[src/rtl/hs_timer_pkg.sv]
// Shared types and constants for the HS interval timer.
// State encoding, default widths and D-PHY interval tick counts.
package hs_timer_pkg;

   typedef enum logic [1:0] {
      IDLE = 2'd0,
      RUN  = 2'd1,
      HOLD = 2'd2
   } hs_state_t;

   localparam int DEF_WIDTH      = 8;
   localparam int DEF_PRESCALE_W = 4;

   // Interval lengths in timer ticks, loaded by the HS control FSM as max_count.
   localparam int LPX_TICKS        = 6;
   localparam int HS_PREPARE_TICKS = 5;
   localparam int HS_ZERO_TICKS    = 17;
   localparam int HS_TRAIL_TICKS   = 8;

endpackage

[src/rtl/hs_timer_prescaler.sv]
// Tick divider for hs_timer: tick is high when the divider reaches terminal,
// after which it wraps to 0. Clear wins over hold.
module hs_timer_prescaler #(
   parameter int W = 4
) (
   input  logic         clock,
   input  logic         reset_n,
   input  logic         clear,
   input  logic         hold,
   input  logic [W-1:0] terminal,
   output logic         tick
);

   logic [W-1:0] presc_reg;

   assign tick = (presc_reg == terminal);

   always_ff @(posedge clock or negedge reset_n) begin
      if (!reset_n) begin
         presc_reg <= '0;
      end else if (clear) begin
         presc_reg <= '0;
      end else if (!hold) begin
         presc_reg <= tick ? '0 : presc_reg + W'(1);
      end
   end

endmodule

[src/rtl/hs_timer.sv]
// Programmable interval timer (one-shot / auto-reload, pause, abort).
// Define HS_TIMER_PRESCALE_EN to add the prescale port and tick divider.
module hs_timer
   import hs_timer_pkg::*;
#(
   parameter int WIDTH      = DEF_WIDTH,
   parameter int PRESCALE_W = DEF_PRESCALE_W
) (
   input  logic                  clock,
   input  logic                  reset_n,
   input  logic                  start,
   input  logic                  stop,
   input  logic                  pause,
   input  logic                  mode,
   input  logic [WIDTH-1:0]      max_count,
`ifdef HS_TIMER_PRESCALE_EN
   input  logic [PRESCALE_W-1:0] prescale,
`endif
   output logic                  busy,
   output logic                  done,
   output logic                  err,
   output logic [WIDTH-1:0]      count
);

   hs_state_t        state_reg, state_next;
   logic [WIDTH-1:0] count_reg, count_next;
   logic [WIDTH-1:0] max_q_reg;
   logic             mode_q_reg;
   logic             done_reg, done_next;
   logic             err_reg, err_next;
   logic             load;
   logic             start_ok;
   logic             tick;
   logic [WIDTH-1:0] last_count;

   assign start_ok   = start && (max_count != '0);
   assign last_count = max_q_reg - WIDTH'(1);

`ifdef HS_TIMER_PRESCALE_EN
   logic [PRESCALE_W-1:0] prescale_q_reg;
   logic                  presc_clear;
   logic                  presc_hold;

   // A rejected start (max_count == 0) also freezes the divider for that cycle.
   assign presc_clear = stop || start_ok || (state_reg == IDLE);
   assign presc_hold  = start || pause;

   always_ff @(posedge clock or negedge reset_n) begin
      if (!reset_n) begin
         prescale_q_reg <= '0;
      end else if (!stop && load) begin
         prescale_q_reg <= prescale;
      end
   end

   hs_timer_prescaler #(
      .W (PRESCALE_W)
   ) u_prescaler (
      .clock    (clock),
      .reset_n  (reset_n),
      .clear    (presc_clear),
      .hold     (presc_hold),
      .terminal (prescale_q_reg),
      .tick     (tick)
   );
`else
   assign tick = 1'b1;
`endif

   always_comb begin
      state_next = state_reg;
      count_next = count_reg;
      done_next  = 1'b0;
      err_next   = 1'b0;
      load       = 1'b0;
      if (stop) begin
         state_next = IDLE;
         count_next = '0;
      end else if (start) begin
         if (start_ok) begin
            load       = 1'b1;
            state_next = RUN;
            count_next = '0;
         end else begin
            err_next = 1'b1;
         end
      end else if (state_reg != IDLE) begin
         if (pause) begin
            state_next = HOLD;
         end else begin
            // Leaving HOLD counts on the same edge, so each paused cycle costs one clock.
            state_next = RUN;
            if (tick) begin
               if (count_reg == last_count) begin
                  count_next = '0;
                  done_next  = 1'b1;
                  state_next = mode_q_reg ? RUN : IDLE;
               end else begin
                  count_next = count_reg + WIDTH'(1);
               end
            end
         end
      end
   end

   always_ff @(posedge clock or negedge reset_n) begin
      if (!reset_n) begin
         state_reg  <= IDLE;
         count_reg  <= '0;
         max_q_reg  <= '0;
         mode_q_reg <= 1'b0;
         done_reg   <= 1'b0;
         err_reg    <= 1'b0;
      end else begin
         state_reg <= state_next;
         count_reg <= count_next;
         done_reg  <= done_next;
         err_reg   <= err_next;
         if (load) begin
            max_q_reg  <= max_count;
            mode_q_reg <= mode;
         end
      end
   end

   assign busy  = (state_reg != IDLE);
   assign done  = done_reg;
   assign err   = err_reg;
   assign count = count_reg;

endmodule
[config.mk]
export PLATFORM = asap7
export DESIGN_NAME = hs_timer
export DESIGN_NICKNAME = d
export VERILOG_FILES = /design/src/rtl/hs_timer_pkg.sv /design/src/rtl/hs_timer_prescaler.sv /design/src/rtl/hs_timer.sv
export SDC_FILE = /design/constraint.sdc
export NUM_CORES = 1
export LEC_CHECK = 0
export BUFFER_PORTS_ARGS = -buffer_cell BUFx2_ASAP7_75t_R
export CAP_MARGIN = 20
export CORE_MARGIN = 0.75
export CORE_UTILIZATION = 50
export CORNER = TC
export DETAILED_ROUTE_END_ITERATION = 6
export GPL_ROUTABILITY_DRIVEN = 0
export MAX_ROUTING_LAYER = M5
export PLACE_DENSITY = 0.74
export SLEW_MARGIN = 10
export SYNTH_ARGS = -nofsm -noshare
export SYNTH_HDL_FRONTEND = slang
export SYNTH_SLANG_ARGS = --single-unit
[constraint.sdc]
# times in ps, capacitances in fF
create_clock -name clock -period 310 [get_ports clock]
set_input_delay 15.5 -clock clock [delete_from_list [all_inputs] [get_ports clock]]
set_output_delay 15.5 -clock clock [all_outputs]
set_load 5 [all_outputs]
[asap7_excerpts/config.mk]
# Excerpt of asap7/config.mk
# A value set with ?= is a default, which the design's own settings replace.
export DONT_USE_CELLS          = *x1p*_ASAP7* *xp*_ASAP7*
export DONT_USE_CELLS          += SDF* ICG*
export MIN_ROUTING_LAYER       ?= M2
export MIN_CLK_ROUTING_LAYER   ?= M4
export MAX_ROUTING_LAYER       ?= M7
[asap7_excerpts/tech.lef]
# Excerpt of asap7/lef/asap7_tech_1x_201209.lef
LAYER M2
  TYPE ROUTING ;
  DIRECTION HORIZONTAL ;
  WIDTH 0.018 ;
  PITCH 0.045 0.036 ;
END M2
LAYER M3
  TYPE ROUTING ;
  DIRECTION VERTICAL ;
  PITCH 0.036 ;
  WIDTH 0.018 ;
END M3
LAYER M4
  TYPE ROUTING ;
  DIRECTION HORIZONTAL ;
  PITCH 0.048 ;
  WIDTH 0.024 ;
END M4
LAYER M5
  TYPE ROUTING ;
  DIRECTION VERTICAL ;
  PITCH 0.048 ;
  WIDTH 0.024 ;
END M5
LAYER M6
  TYPE ROUTING ;
  DIRECTION HORIZONTAL ;
  PITCH 0.064 ;
  WIDTH 0.032 ;
END M6
LAYER M7
  TYPE ROUTING ;
  DIRECTION VERTICAL ;
  PITCH 0.064 ;
  WIDTH 0.032 ;
  TYPE ROUTING ;
  DIRECTION VERTICAL ;
END M7
# Excerpt of asap7/lef/asap7sc7p5t_28_R_1x_220121a.lef
SITE asap7sc7p5t
  CLASS CORE ;
  SIZE 0.054 BY 0.270 ;
END asap7sc7p5t
[asap7_excerpts/setRC.tcl]
# Excerpt of asap7/setRC.tcl
# kohm/um and fF/um, for estimates until the routed wires are extracted.
set_layer_rc -layer M2 -resistance 4.62311E-02 -capacitance 1.84542E-01
set_layer_rc -layer M3 -resistance 3.63251E-02 -capacitance 1.53955E-01
set_layer_rc -layer M4 -resistance 2.03083E-02 -capacitance 1.89434E-01
set_layer_rc -layer M5 -resistance 1.93005E-02 -capacitance 1.71593E-01
set_layer_rc -layer M6 -resistance 1.18619E-02 -capacitance 1.76146E-01
set_layer_rc -layer M7 -resistance 1.25311E-02 -capacitance 1.47030E-01
set_wire_rc -signal -resistance 3.23151E-02 -capacitance 1.73323E-01
set_wire_rc -clock -resistance 5.13971E-02 -capacitance 1.44549E-01
[asap7_excerpts/cells.lib]
/* An excerpt, not the whole library; the values are those that the flow read. It holds, for a
   selection of cell families, the type with the most total area after synthesis of run 1. It also
   covers part of the worst setup path after layout of run 1. Delay tables are given for some arcs
   of that path. All files have the units and conditions of the first. Other cells, attributes and
   tables are omitted. */
/* asap7/lib/NLDM/asap7sc7p5t_INVBUF_RVT_TT_nldm_220122.lib.gz */
library (asap7sc7p5t_INVBUF_RVT_TT_nldm_211120) {
  delay_model : table_lookup;
  capacitive_load_unit (1,ff);
  leakage_power_unit : "1pW";
  time_unit : "1ps";
  voltage_unit : "1V";
  input_threshold_pct_fall : 50;
  input_threshold_pct_rise : 50;
  nom_temperature : 25;
  nom_voltage : 0.7;
  output_threshold_pct_fall : 50;
  output_threshold_pct_rise : 50;
  slew_lower_threshold_pct_fall : 10;
  slew_lower_threshold_pct_rise : 10;
  slew_upper_threshold_pct_fall : 90;
  slew_upper_threshold_pct_rise : 90;
  operating_conditions (PVT_0P7V_25C) {
    process : 1;
    temperature : 25;
    voltage : 0.7;
  }
  cell (INVx1_ASAP7_75t_R) {
    area : 0.04374;
    leakage_power () {
      value : 51.1588;
    }
    pin (Y) {
      direction : output;
      function : "!A";
    }
    pin (A) {
      direction : input;
      capacitance : 0.619928;
    }
  }
}
/* asap7/lib/NLDM/asap7sc7p5t_OA_RVT_TT_nldm_211120.lib.gz */
library (asap7sc7p5t_OA_RVT_TT_nldm_211120) {
  lu_table_template (delay_template_7x7_x1) {
    variable_1 : input_net_transition;
    variable_2 : total_output_net_capacitance;
  }
  cell (OA31x2_ASAP7_75t_R) {
    area : 0.2187;
    pin (Y) {
      direction : output;
      function : "(A1 * B1) + (A2 * B1) + (A3 * B1)";
      timing () {
        related_pin : "A1";
        timing_sense : positive_unate;
        timing_type : combinational;
        cell_fall (delay_template_7x7_x1) {
          index_1 ("5, 10, 20, 40, 80, 160, 320");
          index_2 ("1.44, 2.88, 5.76, 11.52, 23.04, 46.08, 92.16");
          values ( \
            "24.3715, 27.9134, 33.7239, 43.8603, 62.9406, 100.468, 175.314", \
            "25.5428, 29.086, 34.9003, 45.0631, 64.1225, 101.648, 176.495", \
            "27.5738, 31.1064, 36.925, 47.0747, 66.1592, 103.678, 178.527", \
            "31.0092, 34.6143, 40.5033, 50.7221, 69.6559, 107.182, 182.02", \
            "35.7742, 39.5231, 45.6034, 55.977, 75.1984, 112.774, 187.59", \
            "42.3209, 46.3476, 52.7289, 63.3555, 82.7643, 120.439, 195.324", \
            "50.1912, 54.6894, 61.642, 72.7263, 92.3976, 130.247, 205.246" \
          );
        }
      }
    }
    pin (A1) {
      direction : input;
      capacitance : 0.881756;
    }
    pin (A2) {
      direction : input;
      capacitance : 0.886317;
    }
    pin (A3) {
      direction : input;
      capacitance : 1.06364;
    }
    pin (B1) {
      direction : input;
      capacitance : 0.5018;
    }
  }
}
/* asap7/lib/NLDM/asap7sc7p5t_SEQ_RVT_TT_nldm_220123.lib */
library (asap7sc7p5t_SEQ_RVT_TT_nldm_220123) {
  lu_table_template (delay_template_7x7) {
    variable_1 : input_net_transition;
    variable_2 : total_output_net_capacitance;
  }
  cell (DFFASRHQNx1_ASAP7_75t_R) {
    area : 0.37908;
    leakage_power () {
      value : 288.555;
    }
    pin (QN) {
      direction : output;
      function : "IQN";
      timing () {
        related_pin : "CLK";
        timing_sense : non_unate;
        timing_type : rising_edge;
        cell_fall (delay_template_7x7) {
          index_1 ("5, 10, 20, 40, 80, 160, 320");
          index_2 ("0.72, 1.44, 2.88, 5.76, 11.52, 23.04, 46.08");
          values ( \
            "52.3163, 58.133, 67.2161, 80.6453, 102.26, 141.037, 216.121", \
            "54.0278, 59.8579, 68.9454, 82.3745, 103.994, 142.767, 217.848", \
            "57.3852, 63.2169, 72.3062, 85.7377, 107.359, 146.133, 221.215", \
            "63.0432, 68.8819, 77.9739, 91.4094, 113.046, 151.79, 226.828", \
            "71.2421, 77.1001, 86.1947, 99.6339, 121.274, 160.028, 235.072", \
            "82.509, 88.3227, 97.4044, 110.844, 132.466, 171.227, 246.26", \
            "97.6352, 103.419, 112.47, 125.896, 147.549, 186.348, 261.403" \
          );
        }
      }
    }
    pin (CLK) {
      direction : input;
      capacitance : 0.462899;
    }
    pin (D) {
      direction : input;
      capacitance : 0.561679;
    }
    pin (RESETN) {
      direction : input;
      capacitance : 0.73979;
    }
    pin (SETN) {
      direction : input;
      capacitance : 1.07945;
    }
    ff (IQN,IQNN) {
      clear : "!SETN";
      clocked_on : "CLK";
      next_state : "!D";
      preset : "!RESETN";
    }
  }
}
/* asap7/lib/NLDM/asap7sc7p5t_SIMPLE_RVT_TT_nldm_211120.lib.gz */
library (asap7sc7p5t_SIMPLE_RVT_TT_nldm_211120) {
  lu_table_template (delay_template_7x7_x1) {
    variable_1 : input_net_transition;
    variable_2 : total_output_net_capacitance;
  }
  cell (AND4x2_ASAP7_75t_R) {
    area : 0.11664;
    pin (Y) {
      direction : output;
      function : "(A * B * C * D)";
      timing () {
        related_pin : "D";
        timing_sense : positive_unate;
        timing_type : combinational;
        cell_fall (delay_template_7x7_x1) {
          index_1 ("5, 10, 20, 40, 80, 160, 320");
          index_2 ("1.44, 2.88, 5.76, 11.52, 23.04, 46.08, 92.16");
          values ( \
            "18.4164, 21.4254, 26.6338, 36.2888, 55.1602, 92.6766, 167.547", \
            "20.1994, 23.2069, 28.4141, 38.0777, 56.9438, 94.4655, 169.338", \
            "23.9478, 26.9531, 32.1482, 41.8101, 60.6811, 98.2023, 173.08", \
            "30.5664, 33.6247, 38.9605, 48.529, 67.369, 104.894, 179.895", \
            "39.774, 43.0429, 48.4891, 58.3264, 77.2436, 114.698, 189.573", \
            "52.5659, 56.1881, 61.9171, 71.821, 90.7515, 128.209, 203.101", \
            "69.0797, 73.2583, 79.5796, 89.9044, 108.76, 146.224, 221.09" \
          );
        }
      }
    }
    pin (A) {
      direction : input;
      capacitance : 0.594102;
    }
    pin (B) {
      direction : input;
      capacitance : 0.551155;
    }
    pin (C) {
      direction : input;
      capacitance : 0.548683;
    }
    pin (D) {
      direction : input;
      capacitance : 0.565816;
    }
  }
  cell (NOR2x1_ASAP7_75t_R) {
    area : 0.08748;
    leakage_power () {
      value : 82.0628;
    }
    pin (Y) {
      direction : output;
      function : "(!A * !B)";
    }
    pin (A) {
      direction : input;
      capacitance : 1.00136;
    }
    pin (B) {
      direction : input;
      capacitance : 1.01718;
    }
  }
  cell (XNOR2x2_ASAP7_75t_R) {
    area : 0.16038;
    leakage_power () {
      value : 236.537;
    }
    pin (Y) {
      direction : output;
      function : "(A * B) + (!A * !B)";
    }
    pin (A) {
      direction : input;
      capacitance : 0.972655;
    }
    pin (B) {
      direction : input;
      capacitance : 0.940348;
    }
  }
}
# After elaboration in Yosys (flattened, before gate mapping)
# Cells that the tools add are included.
# totals
out_inout_bits,11
wordCells,41
in_bits,14
register_bits,21
# classes
eq_ne,3
n_mux,24
n_reduce_logical,6
add_sub_neg,2
# ops
cell,count
$mux 8,6
$mux 1,13
$mux 2,5
$add 8x1->8 const B,1
$eq 8x8->1,1
$reduce_bool 8->1,1
$sub 8x1->8 const B,1
$ne 3x1->1 const B,1
$ne 3x3->1 const B,1
$reduce_and 3->1,1
$reduce_bool 3->1,1
$reduce_and 2->1,1
$reduce_bool 2->1,1
$logic_and 1x1->1,1

# Depth between registers and ports, before layout
# Gate-level depths: netlist of run 1.
# depth
ltp_word,7
ltp_mapped,7
ltp_nobuf,6

# Least setup slack after synthesis of run 1
# Ideal clock, no wire load.
# synth_path
kind,register -> register
from,register max_q_reg[2]
to,"register count_reg[0], in the netlist count[0]"
slack_ps,11.9
t_arrival_ps,277.9
setup_ps,20.2
required_ps,289.8
period_less_slack_ps,298.1
n_path_buf,0
path_stages_with_launch,7
cell_sequence,DFFASRHQNx1 > AND4x2 > AND3x2 > XNOR2x1 > OA211x2 > OA31x2 > AND3x2
# synth_between
elab_chain_cells,7
# synth_rtl
item,line,source
"start, declared",hs_timer.sv:27,logic [WIDTH-1:0] max_q_reg;
"start signal, assigned",hs_timer.sv:120,max_q_reg <= max_count;
$sub 8x1->8,hs_timer.sv:37,assign last_count = max_q_reg - WIDTH'(1);
$eq 8x8->1,hs_timer.sv:94,if (count_reg == last_count) begin
$mux 8,hs_timer.sv:94,
$mux 8,hs_timer.sv:88,if (pause) begin
$mux 8,hs_timer.sv:87,end else if (state_reg != IDLE) begin
$mux 8,hs_timer.sv:79,end else if (start) begin
$mux 8,hs_timer.sv:76,if (stop) begin
"end signal, assigned",hs_timer.sv:116,count_reg <= count_next;
"end, declared",hs_timer.sv:26,"logic [WIDTH-1:0] count_reg, count_next;"
# Every way passes these cells. The select of a mux whose other input is x is not followed.
# A chain may end at the register's enable or synchronous reset.

# Worst setup path in the final report of run 1
# layout_path
from,register max_q_reg[3]
to,"register count_reg[3], in the netlist count[3]"
# Same word-level chain as after synthesis.

# Use of the excerpt's cells after synthesis of run 1
# synth_cell_usage
cell,count,total_area_um2
DFFASRHQNx1,21,7.961
XNOR2x2,7,1.123
NOR2x1,12,1.050
INVx1,21,0.919
AND4x2,2,0.233
OA31x2,1,0.219
other types (26),66,7.188
total,130,18.692

# Cell delays on the worst setup path of the routed design of run 1
# With extracted wires. A load is pins plus wire; the timer also models wire resistance, so a delay can differ from the table's value at that load.
# layout_launch
kind,register -> register
launch_clock_arrival_ps,46.5
# layout_path_arcs
cell,pins,edge_in_out,wire_delay_in_ps,in_slew_ps,fanout,load_fF,cell_delay_ps,out_arrival_ps
DFFASRHQNx1,CLK to QN,rise to fall,0.0,34.6,4,2.94,76.6,123.1
AND4x2,D to Y,fall to fall,0.3,39.0,2,2.10,31.6,155.0
AND3x4,C to Y,fall to fall,0.2,12.2,3,3.42,30.5,185.7
OR4x1,C to Y,fall to fall,0.1,13.4,1,0.43,36.1,221.9
OA211x2,B to Y,fall to fall,0.0,12.5,3,2.78,41.3,263.2
OA31x2,A1 to Y,fall to fall,0.3,20.2,8,5.32,35.8,299.3
OA211x2,C to Y,fall to fall,0.5,27.4,1,0.63,42.7,342.5
# layout_capture
t_arrival_ps,342.5
required_ps,354.0
slack_ps,11.5

==> impl_metrics.py, run 1 <==
metrics = {
    "outcome": {
        "status": "completed",
    },
    "setup_path": {
        "cp.required_ps": 354,
        "cpPeakStageDelay_ps": 77,
        "cp_slowest_cell": "DFFASRHQNx1",
        "critical_path_class": "flip-flop to flip-flop",
        "cp_max_fo": 8,
        "path_cells": "AND4x2, AND3x4, OR4x1, OA211x2, OA31x2, OA211x2",
        "end_kind": "flip-flop",
        "start_kind": "flip-flop",
        "arrival_ps": 342,
        "cp_common_cell": "OA211x2",
    },
    "timing": {
        "min_period_ps": 298.5,
        "maxSlewViolCount": 0,
        "setup_violations": 0,
        "fin_worst_skew_ps": 3.570,
        "slew_headroom_pct": 71.58,
        "fin_ws_ps": 11.55,
        "tns_ps": 0,
        "fmax_ghz": 3.351,
        "post-route-period-util_pct": 96.27,
        "rsz0062_at_grt": "no",
        "hold_violations": 0,
        "worstMarginPinSlew_ps": 90.93,
    },
    "detailed_routing": {
        "drcViolationCount": 0,
        "first_pass_iters": 3,
        "dr_total_vias": 1393,
        "drtAntennaViolNets": 0,
        "drt_iter0_markers": 44,
        "wl_um": 343,
        "vias_per_cell": 5.686,
        "wire_per_inst_um": 1.400,
    },
    "global_routing": {
        "grt_use_total_pct": 10.51,
        "grt_pass1_vias": 1381,
        "grt_pass1_wl_um": 596,
        "grt_max_degree": 22,
        "grt_overflow_total": 0,
    },
    "synth": {
        "synthCells": 130,
        "netlist_area_um2": 18.69,
        "synth_ff_type": "DFFASRHQNx1",
        "ys_ff_latch": 21,
        "synthArstFlopShare_pct": 100.0,
        "post_synth.cell_area_avg_um2": 0.1438,
        "ys_seq_area_share_pct": 42.59,
        "ys_types": 32,
        "yosysTopAreaCell": "DFFASRHQNx1",
        "yosys-top-cells-area": "DFFASRHQNx1, XNOR2x2, NOR2x1, INVx1, AO21x1",
        "yosys.area.top_type_share_pct": 42.59,
        "yosys_warnings": 1,
    },
    "flow_run": {
        "cap_violations": 0,
    },
    "clock_tree": {
        "htreeDepth": 1,
        "root_buffer": "BUFx2",
        "cts_max_path_buffers": 2,
        "numCtsBuffers": 3,
        "clk_latency_ps": 47,
        "cts.sinks": 21,
        "clk_pin_slew_ps": 35,
        "cts_tree": "built",
    },
    "power_and_ir_drop": {
        "p_leak_nw": 17.27,
        "power.density_mw_per_mm2": 6746,
        "total_power_mw": 0.1668,
        "peakVddDrop_uv": 2251,
    },
    "cells_and_area": {
        "final_common_cell": "BUFx2",
        "n_fill_cell": 196,
        "diodes": 0,
        "drive_gt1_share_pct": 43.78,
        "mostFrequentLayoutCells": "BUFx2, INVx1, DFFASRHQNx1, TIEHIx1, NOR2x1",
        "areaGrowthSynthToFinish_pct": 32.29,
        "fin_nets": 216,
    },
    "min_path": {
        "worstHoldPathType": "input port to flip-flop",
    },
    "placement": {
        "numPortBuffers": 24,
        "pre_cts_slack_ps": 11.86,
        "dp_hpwl_um": 262,
    },
    "die": {
        "core_um2": 36.25,
        "fp.dieH_um": 7.614,
        "die-area_um2": 57.97,
        "start_util_pct": 51.57,
        "io_pins": 25,
        "fp-row-count": 22,
        "die_width_um": 7.614,
    },
}
worst max-delay path, delay by kind of cell (launching register included):
kind / cells / cell delay, ps
compound gates: 3 / 120
flops: 1 / 77
simple gates: 3 / 98
final timing paths:
check	startpoint	endpoint	slack, ps	depth (start not counted)
worst max-delay path	max_q_reg[3]$_DFFE_PN0P_	count[3]$_DFFE_PN0P_	12	6
worst min-delay path	max_count[2]	max_q_reg[2]$_DFFE_PN0P_	3	3
worst max register to register	max_q_reg[3]$_DFFE_PN0P_	count[3]$_DFFE_PN0P_	12	6
worst min register to register	mode_q_reg$_DFFE_PN0P_	mode_q_reg$_DFFE_PN0P_	71	2
max in group asynchronous	reset_n	max_q_reg[6]$_DFFE_PN0P_	280	3
min in group asynchronous	reset_n	state_reg[0]$_DFFE_PN0P_	4	3
stage by stage:
step                      util (%)  hold WS, ps  cells  area (um2)
final                        68.22        3.120    245       24.73
after CTS                    66.77        1.159    240       24.20
after floorplan                  -       -5.663    150       19.57
after global placement       62.75        31.34    220       22.74
after detailed placement     62.75        32.00    220       22.74
after global routing         68.22      0.07482    245       24.73
cells in the mapped netlist, types with 2 or more instances:
master,n
DFFASRHQNx1,21
INVx1,21
NOR2x1,12
AO21x1,9
XNOR2x2,7
AND2x2,6
NAND2x1,5
OAI21x1,5
AND3x2,4
OA211x2,4
OR3x1,4
OR4x1,4
XOR2x2,4
OA21x2,3
AND4x2,2
AO32x1,2
BUFx2,2
timing repair:
action | in CTS | in global routing
setup buffers | 0 | 4
hold endpoints to repair | 32 | 1
resized for setup | 0 | 1
setup endpoints to repair | 0 | 4
hold buffers | 16 | 1
final cells by class:
cell class              count  area, um2  area share [%]
multi-input cells          83      9.492           38.38
repair buffers             51      3.864           15.62
flip-flops and latches     21      7.961           32.19
tie cells                  21     0.9185           3.715
clock buffers               4     0.2916           1.179
inverters                  21     0.9185           3.715
well taps                  44      1.283           5.189
routing by layer:
metal / routed length [um] / GRT usage (%) / share of wire, % / vias to the layer above
M1: - / - / - / 551
M2: 126 / 17.23 / 37 / 758
M3: 177 / 16.46 / 52 / 66
M4: 22 / 2.441 / 6.4 / 18
M5: 16 / 3.263 / 4.7 / 0
M6: 0 / - / 0 / 0
M7: 0 / - / 0 / -
cell families after synthesis:
kind of cell	Yosys count	share of synthesized area, %
AOI/OAI and AO/OA	26	15.44
buffers and inverters	25	6.942
xor gates and xnor gates	12	10.37
and+or+nand+nor	45	24.41
DFF	21	42.59
other	1	0.2340
power breakdown:
group | switching (mW) | internal (mW)
clock network | 0.0238 | 0.0132
logic | 0.0303 | 0.0315
registers | 0.00678 | 0.0613
(Power assumes the default switching activity.)
==> run 2: changes to the inputs <==
- ABC_AREA: default -> 1
- PLACE_DENSITY: 0.74 -> 0.73
==> run 2 against run 1 <==
Compared with the run above:
- worst hold slack got worse by 0.31 ps
- first-iteration DRC count decreased by 68%
- clock skew increased by 0.14 ps
- count of clock-buffer cells in the layout unchanged
- maximum frequency decreased by 0.33%
- total power increased by 17%
- flip-flop and latch count unchanged
- highest routed layer unchanged
==> impl_metrics.py, run 2 <==
metrics = {
    "outcome": {
        "status": "completed",
    },
    "die": {
        "core_um2": 43.39,
        "fp-row-count": 24,
        "start_util_pct": 51.92,
        "die-area_um2": 67.44,
        "die_width_um": 8.212,
        "fp.dieH_um": 8.212,
        "io_pins": 25,
    },
    "timing": {
        "min_period_ps": 299.4,
        "slew_headroom_pct": 70.84,
        "hold_violations": 0,
        "rsz0062_at_grt": "yes",
        "post-route-period-util_pct": 96.59,
        "setup_violations": 0,
        "fin_worst_skew_ps": 3.708,
        "worstMarginPinSlew_ps": 93.31,
        "fmax_ghz": 3.340,
        "fin_hold_ws_ps": 2.810,
        "fin_ws_ps": 10.57,
        "maxSlewViolCount": 0,
    },
    "setup_path": {
        "arrival_ps": 329,
        "cp_max_fo": 8,
        "cp.required_ps": 340,
        "critical_path_class": "flip-flop to flip-flop",
        "end_kind": "flip-flop",
        "start_kind": "flip-flop",
    },
    "power_and_ir_drop": {
        "peakVddDrop_uv": 1506,
        "sw_frac_of_total_pct": 41.54,
        "p_comb_share_pct": 44.1,
        "switchingPower_mw": 0.08105,
        "p_int_mw": 0.1141,
        "power.density_mw_per_mm2": 6916,
        "p_leak_nw": 19.20,
        "power_frac_clock_pct": 18.9,
        "seq_power_share_pct": 37.0,
    },
    "synth": {
        "ys_seq_area_share_pct": 35.34,
        "yosysTopAreaCell": "DFFASRHQNx1",
        "synthTopCellsByCount": "NOR2x1, DFFASRHQNx1, INVx1",
        "post_synth.cell_area_avg_um2": 0.1357,
        "ys_types": 24,
        "ys_ff_latch": 21,
        "synthArstFlopShare_pct": 100.0,
        "yosys_warnings": 1,
        "yosys.area.top_type_share_pct": 35.34,
        "netlist_area_um2": 22.53,
        "yosys-top-cells-area": "DFFASRHQNx1, NOR2x1, AOI21x1, NAND2x1, XOR2x2",
        "yosysMostFrequentCell": "NOR2x1",
        "synth_ff_type": "DFFASRHQNx1",
        "synthCells": 166,
    },
    "cells_and_area": {
        "fin_util_pct": 65.02,
        "n_fill_cell": 257,
        "mostFrequentLayoutCells": "BUFx2, NOR2x1, DFFASRHQNx1, TIEHIx1, INVx1",
        "final_common_cell": "BUFx2",
        "drive_gt1_share_pct": 34.76,
        "areaGrowthSynthToFinish_pct": 25.24,
        "diodes": 0,
        "fin_nets": 248,
    },
    "placement": {
        "pre_cts_slack_ps": 2.389,
        "dp_hpwl_um": 300.6,
        "numPortBuffers": 24,
    },
    "detailed_routing": {
        "drt_iter0_markers": 14,
        "dr_total_vias": 1566,
        "wire_per_inst_um": 1.335,
        "drcViolationCount": 0,
        "wl_um": 375,
        "vias_per_cell": 5.573,
        "drtAntennaViolNets": 0,
        "first_pass_iters": 3,
    },
    "min_path": {
        "worstHoldPathType": "input port to flip-flop",
    },
    "clock_tree": {
        "clk_pin_slew_ps": 35,
        "clk_latency_ps": 46,
        "cts.sinks": 21,
        "root_buffer": "BUFx2",
        "numCtsBuffers": 3,
        "htreeDepth": 1,
        "cts_tree": "built",
        "cts_max_path_buffers": 2,
        "post_cts_resized": 0,
    },
    "global_routing": {
        "grt_pass1_wl_um": 663,
        "grt_overflow_total": 0,
        "grt_pass1_vias": 1607,
        "grt_max_degree": 22,
        "grt_use_total_pct": 9.832,
    },
    "flow_run": {
        "cap_violations": 0,
    },
}
[run 2: per-stage QoR]
stage                     setup TNS (ps)  cell area [um2]  std cells  power (mW)
after floorplan                        0            23.40        186      0.1423
after global placement                 0            26.42        258      0.1528
after detailed placement               0            26.42        258      0.1543
after CTS                              0            27.73        275      0.1933
after global routing              -8.720            28.21        281      0.2035
final                                  0            28.21        281      0.1951
[run 2: kinds of logic after synthesis]
logic type | count (synthesis) | synth area share, %
buf+inv | 28 | 7.508
xor+xnor | 10 | 7.184
flops | 21 | 35.34
simple gates | 65 | 30.36
other cells | 1 | 0.1942
compound gates | 41 | 19.42
[run 2: repair_timing]
item / 4_1_cts / 5_1_grt
pin swaps: 1 / 2
hold buffers: 12 / 3
setup endpoints to repair: 5 / 8
setup buffers: 1 / 3
endpoints found under the hold margin: 30 / 3
[run 2: routing by layer]
metal / vias to the layer above / wire [um] / global-route usage (%)
M1: 633 / - / -
M2: 858 / 140 / 15.81
M5: 0 / 12 / 2.461
M3: 56 / 206 / 16.79
M4: 19 / 16 / 1.415
M6: 0 / 0 / -
M7: - / 0 / -
[run 2: final timing paths]
kind,from,end,slack (ps),cells past startpoint
min reg2reg,state_reg[1]$_DFFE_PN0P_,state_reg[1]$_DFFE_PN0P_,79,2
min,max_count[2],max_q_reg[2]$_DFFE_PN0P_,3,3
max,max_q_reg[1]$_DFFE_PN0P_,count[7]$_DFFE_PN0P_,11,10
max reg2reg,max_q_reg[1]$_DFFE_PN0P_,count[7]$_DFFE_PN0P_,11,10
max in group asynchronous,reset_n,count[2]$_DFFE_PN0P_,279,3
min in group asynchronous,reset_n,mode_q_reg$_DFFE_PN0P_,5,3
[run 2: power by group through the flow]
| stage | combinational, mW | sequential (mW) | clock, mW |
|---|---|---|---|
| after global placement | 0.0789 | 0.0739 | 0 |
| final | 0.0861 | 0.0721 | 0.0370 |
| after floorplan | 0.0715 | 0.0708 | 0 |
| after global routing | 0.0908 | 0.0728 | 0.0399 |
| after CTS | 0.0835 | 0.0724 | 0.0375 |
| after detailed placement | 0.0800 | 0.0743 | 0 |
[run 2: cell type report]
cell class	instances	area [um2]	area share (%)
Tie cell	21	0.9185	3.256
Clock buffer	4	0.2916	1.034
Sequential cell	21	7.961	28.22
Multi-Input combinational cell	116	12.83	45.48
Inverter	21	0.9477	3.359
Tap cell	48	1.400	4.961
Timing Repair Buffer	50	3.864	13.70
[run 2: worst max-delay path: stages, from the launching register on]
cell and delay (ps):
DFFASRHQNx1 81, BUFx3 33, XNOR2x2 37, NAND2x1 12, NAND2x1 12, OAI21x1 10, NOR2x1 18, NAND3x2 24
OAI21x1 14, BUFx6f 23, AOI21x1 14
==> run 3: changes to the inputs <==
- CELL_PAD_IN_SITES_DETAIL_PLACEMENT: default -> 0
- CELL_PAD_IN_SITES_GLOBAL_PLACEMENT: default -> 1
- CORE_UTILIZATION: 50 -> 46
- PLACE_DENSITY: 0.73 -> default
- PLACE_DENSITY_LB_ADDON: default -> 0.1
==> run 3 against run 2 <==
Compared with the run above:
- count of clock-buffer cells in the layout unchanged
- design area up 0.93%
- maximum frequency up 0.30%
- largest power group unchanged
- critical path depth unchanged
- flip-flop and latch count unchanged
- non-clock buffer count up 3
- worst hold slack worse by 0.72 ps
- critical path type unchanged
- clock power up 2%
- critical endpoint is now done$_DFF_PN0_
- routed wire length up 3.2%
==> impl_metrics.py, run 3 (synthesized netlist as in run 2, its figures left out) <==
metrics = {
    "setup_path": {
        "reg2reg_depth": 10,
        "cp.required_ps": 342,
        "end_kind": "flip-flop",
        "start_kind": "flip-flop",
        "rrSetupSlack_ps": 11,
        "reg2reg_to": "done$_DFF_PN0_",
        "timing.rr.start": "max_q_reg[2]$_DFFE_PN0P_",
        "arrival_ps": 330,
        "critical_path_class": "flip-flop to flip-flop",
        "cp_max_fo": 4,
    },
    "die": {
        "start_util_pct": 47.91,
        "die_width_um": 8.497,
        "fp.dieH_um": 8.497,
        "io_pins": 25,
        "die-area_um2": 72.20,
        "fp-row-count": 25,
        "core_um2": 47.02,
    },
    "cells_and_area": {
        "multi_input_area_um2": 12.83,
        "areaGrowthSynthToFinish_pct": 26.41,
        "drive_gt1_share_pct": 35.59,
        "ff_latch_area_um2": 7.961,
        "final_common_cell": "BUFx2",
        "n_fill_cell": 269,
        "mostFrequentLayoutCells": "BUFx2, NOR2x1, DFFASRHQNx1, TIEHIx1, INVx1",
        "fin_util_pct": 60.56,
        "diodes": 0,
        "fin_nets": 251,
    },
    "timing": {
        "setup_violations": 0,
        "hold_violations": 0,
        "rsz0062_at_grt": "no",
        "tns_ps": 0,
        "worstMarginPinSlew_ps": 99.49,
        "min_period_ps": 298.5,
        "slew_headroom_pct": 68.91,
        "maxSlewViolCount": 0,
        "fmax_ghz": 3.350,
        "fin_worst_skew_ps": 4.720,
        "post-route-period-util_pct": 96.30,
    },
    "detailed_routing": {
        "first_pass_iters": 3,
        "drt_iter0_markers": 37,
        "drtAntennaViolNets": 0,
        "vias_per_cell": 5.409,
        "drcViolationCount": 0,
        "wire_per_inst_um": 1.353,
        "wl_um": 387,
        "dr_total_vias": 1547,
    },
    "global_routing": {
        "grt_use_total_pct": 9.899,
        "m4_usage_pct": 1.432,
        "grt-busiest-layer": "M2",
        "grt_pass1_vias": 1648,
        "grtUsagem2_pct": 16.40,
        "use_m3_pct": 16.14,
        "grt_max_degree": 22,
        "grt_overflow_total": 0,
        "grt_pass1_wl_um": 680,
    },
    "placement": {
        "dp_hpwl_um": 308.6,
        "numPortBuffers": 24,
    },
    "min_path": {
        "holdPathStages": 3,
        "hold_path.startpoint": "max_count[1]",
        "hold_path_end": "max_q_reg[1]$_DFFE_PN0P_",
        "worstHoldPathType": "input port to flip-flop",
    },
    "outcome": {
        "status": "completed",
    },
    "clock_tree": {
        "clk_latency_ps": 47,
        "root_buffer": "BUFx2",
        "cts_max_path_buffers": 2,
        "cts_tree": "built",
        "clk_pin_slew_ps": 37,
        "post_cts_resized": 0,
        "numCtsBuffers": 3,
        "cts.sinks": 21,
        "htreeDepth": 1,
    },
    "power_and_ir_drop": {
        "power.density_mw_per_mm2": 6901,
        "p_leak_nw": 19.28,
        "peakVddDrop_uv": 1771,
    },
    "flow_run": {
        "cap_violations": 0,
    },
}
==> run 3: layout make-up <==
class | instances | share of cell area (%)
multi-input combinational | 116 | 45.06
sequential | 21 | 27.96
timing repair buffer | 53 | 14.29
tap | 50 | 5.120
inverter | 21 | 3.328
tie | 21 | 3.226
clock buffer | 4 | 1.024
==> run 3: worst max path at each step <==
stage / to / slack (ps) / depth (start not counted) / start
2_1_floorplan: count[0]$_DFFE_PN0P_ / 23 / 7 / max_q_reg[3]$_DFFE_PN0P_
3_3_place_gp: count[5]$_DFFE_PN0P_ / 14 / 9 / max_q_reg[0]$_DFFE_PN0P_
3_5_place_dp: count[6]$_DFFE_PN0P_ / 9 / 9 / max_q_reg[0]$_DFFE_PN0P_
4_1_cts: count[1]$_DFFE_PN0P_ / 0.3 / 9 / max_q_reg[0]$_DFFE_PN0P_
5_1_grt: done$_DFF_PN0_ / 0.6 / 10 / max_q_reg[0]$_DFFE_PN0P_
6_report: done$_DFF_PN0_ / 11 / 10 / max_q_reg[2]$_DFFE_PN0P_
==> run 3: critical path: stages (launching register included) <==
cell	delay (ps)
DFFASRHQNx1	81
NAND2x1	31
NOR2x2	17
BUFx3	27
NAND3x2	19
OAI21x1	20
OAI21x1	13
OAI21x1	17
BUFx3	23
NOR2x1	12
AND2x2	21
==> run 3: through the flow <==
step	hold slack [ps]	total power, mW	cell area (um2)	std cells	setup slack (ps)
floorplan	-5.663	0.1423	23.40	186	22.92
global placement	32.49	0.1544	26.56	261	14.02
detailed placement	33.66	0.1558	26.56	261	9.295
CTS	0.08199	0.1960	28.02	281	0.2945
global route	0.8154	0.2049	28.47	286	0.5552
finish	2.085	0.1965	28.47	286	11.46
==> run 3: report_power, final <==
part | internal [mW] | switching (mW)
Clock | 0.0132 | 0.0245
Sequential | 0.0626 | 0.00865
Combinational | 0.0387 | 0.0488
==> run 3: what timing repair did <==
action | 4_1_cts | 5_1_grt
hold endpoints to repair | 30 | 3
endpoints found under the setup margin | 0 | 9
hold buffers | 16 | 3
setup buffers | 0 | 2
==> run 3: layer usage <==
metal,part of all wire (%),vias to the layer above,wire length [um]
M7,0,-,0
M1,-,639,-
M3,53,54,205
M6,0,0,0
M5,4.4,0,17
M4,4.7,16,18
M2,38,838,146
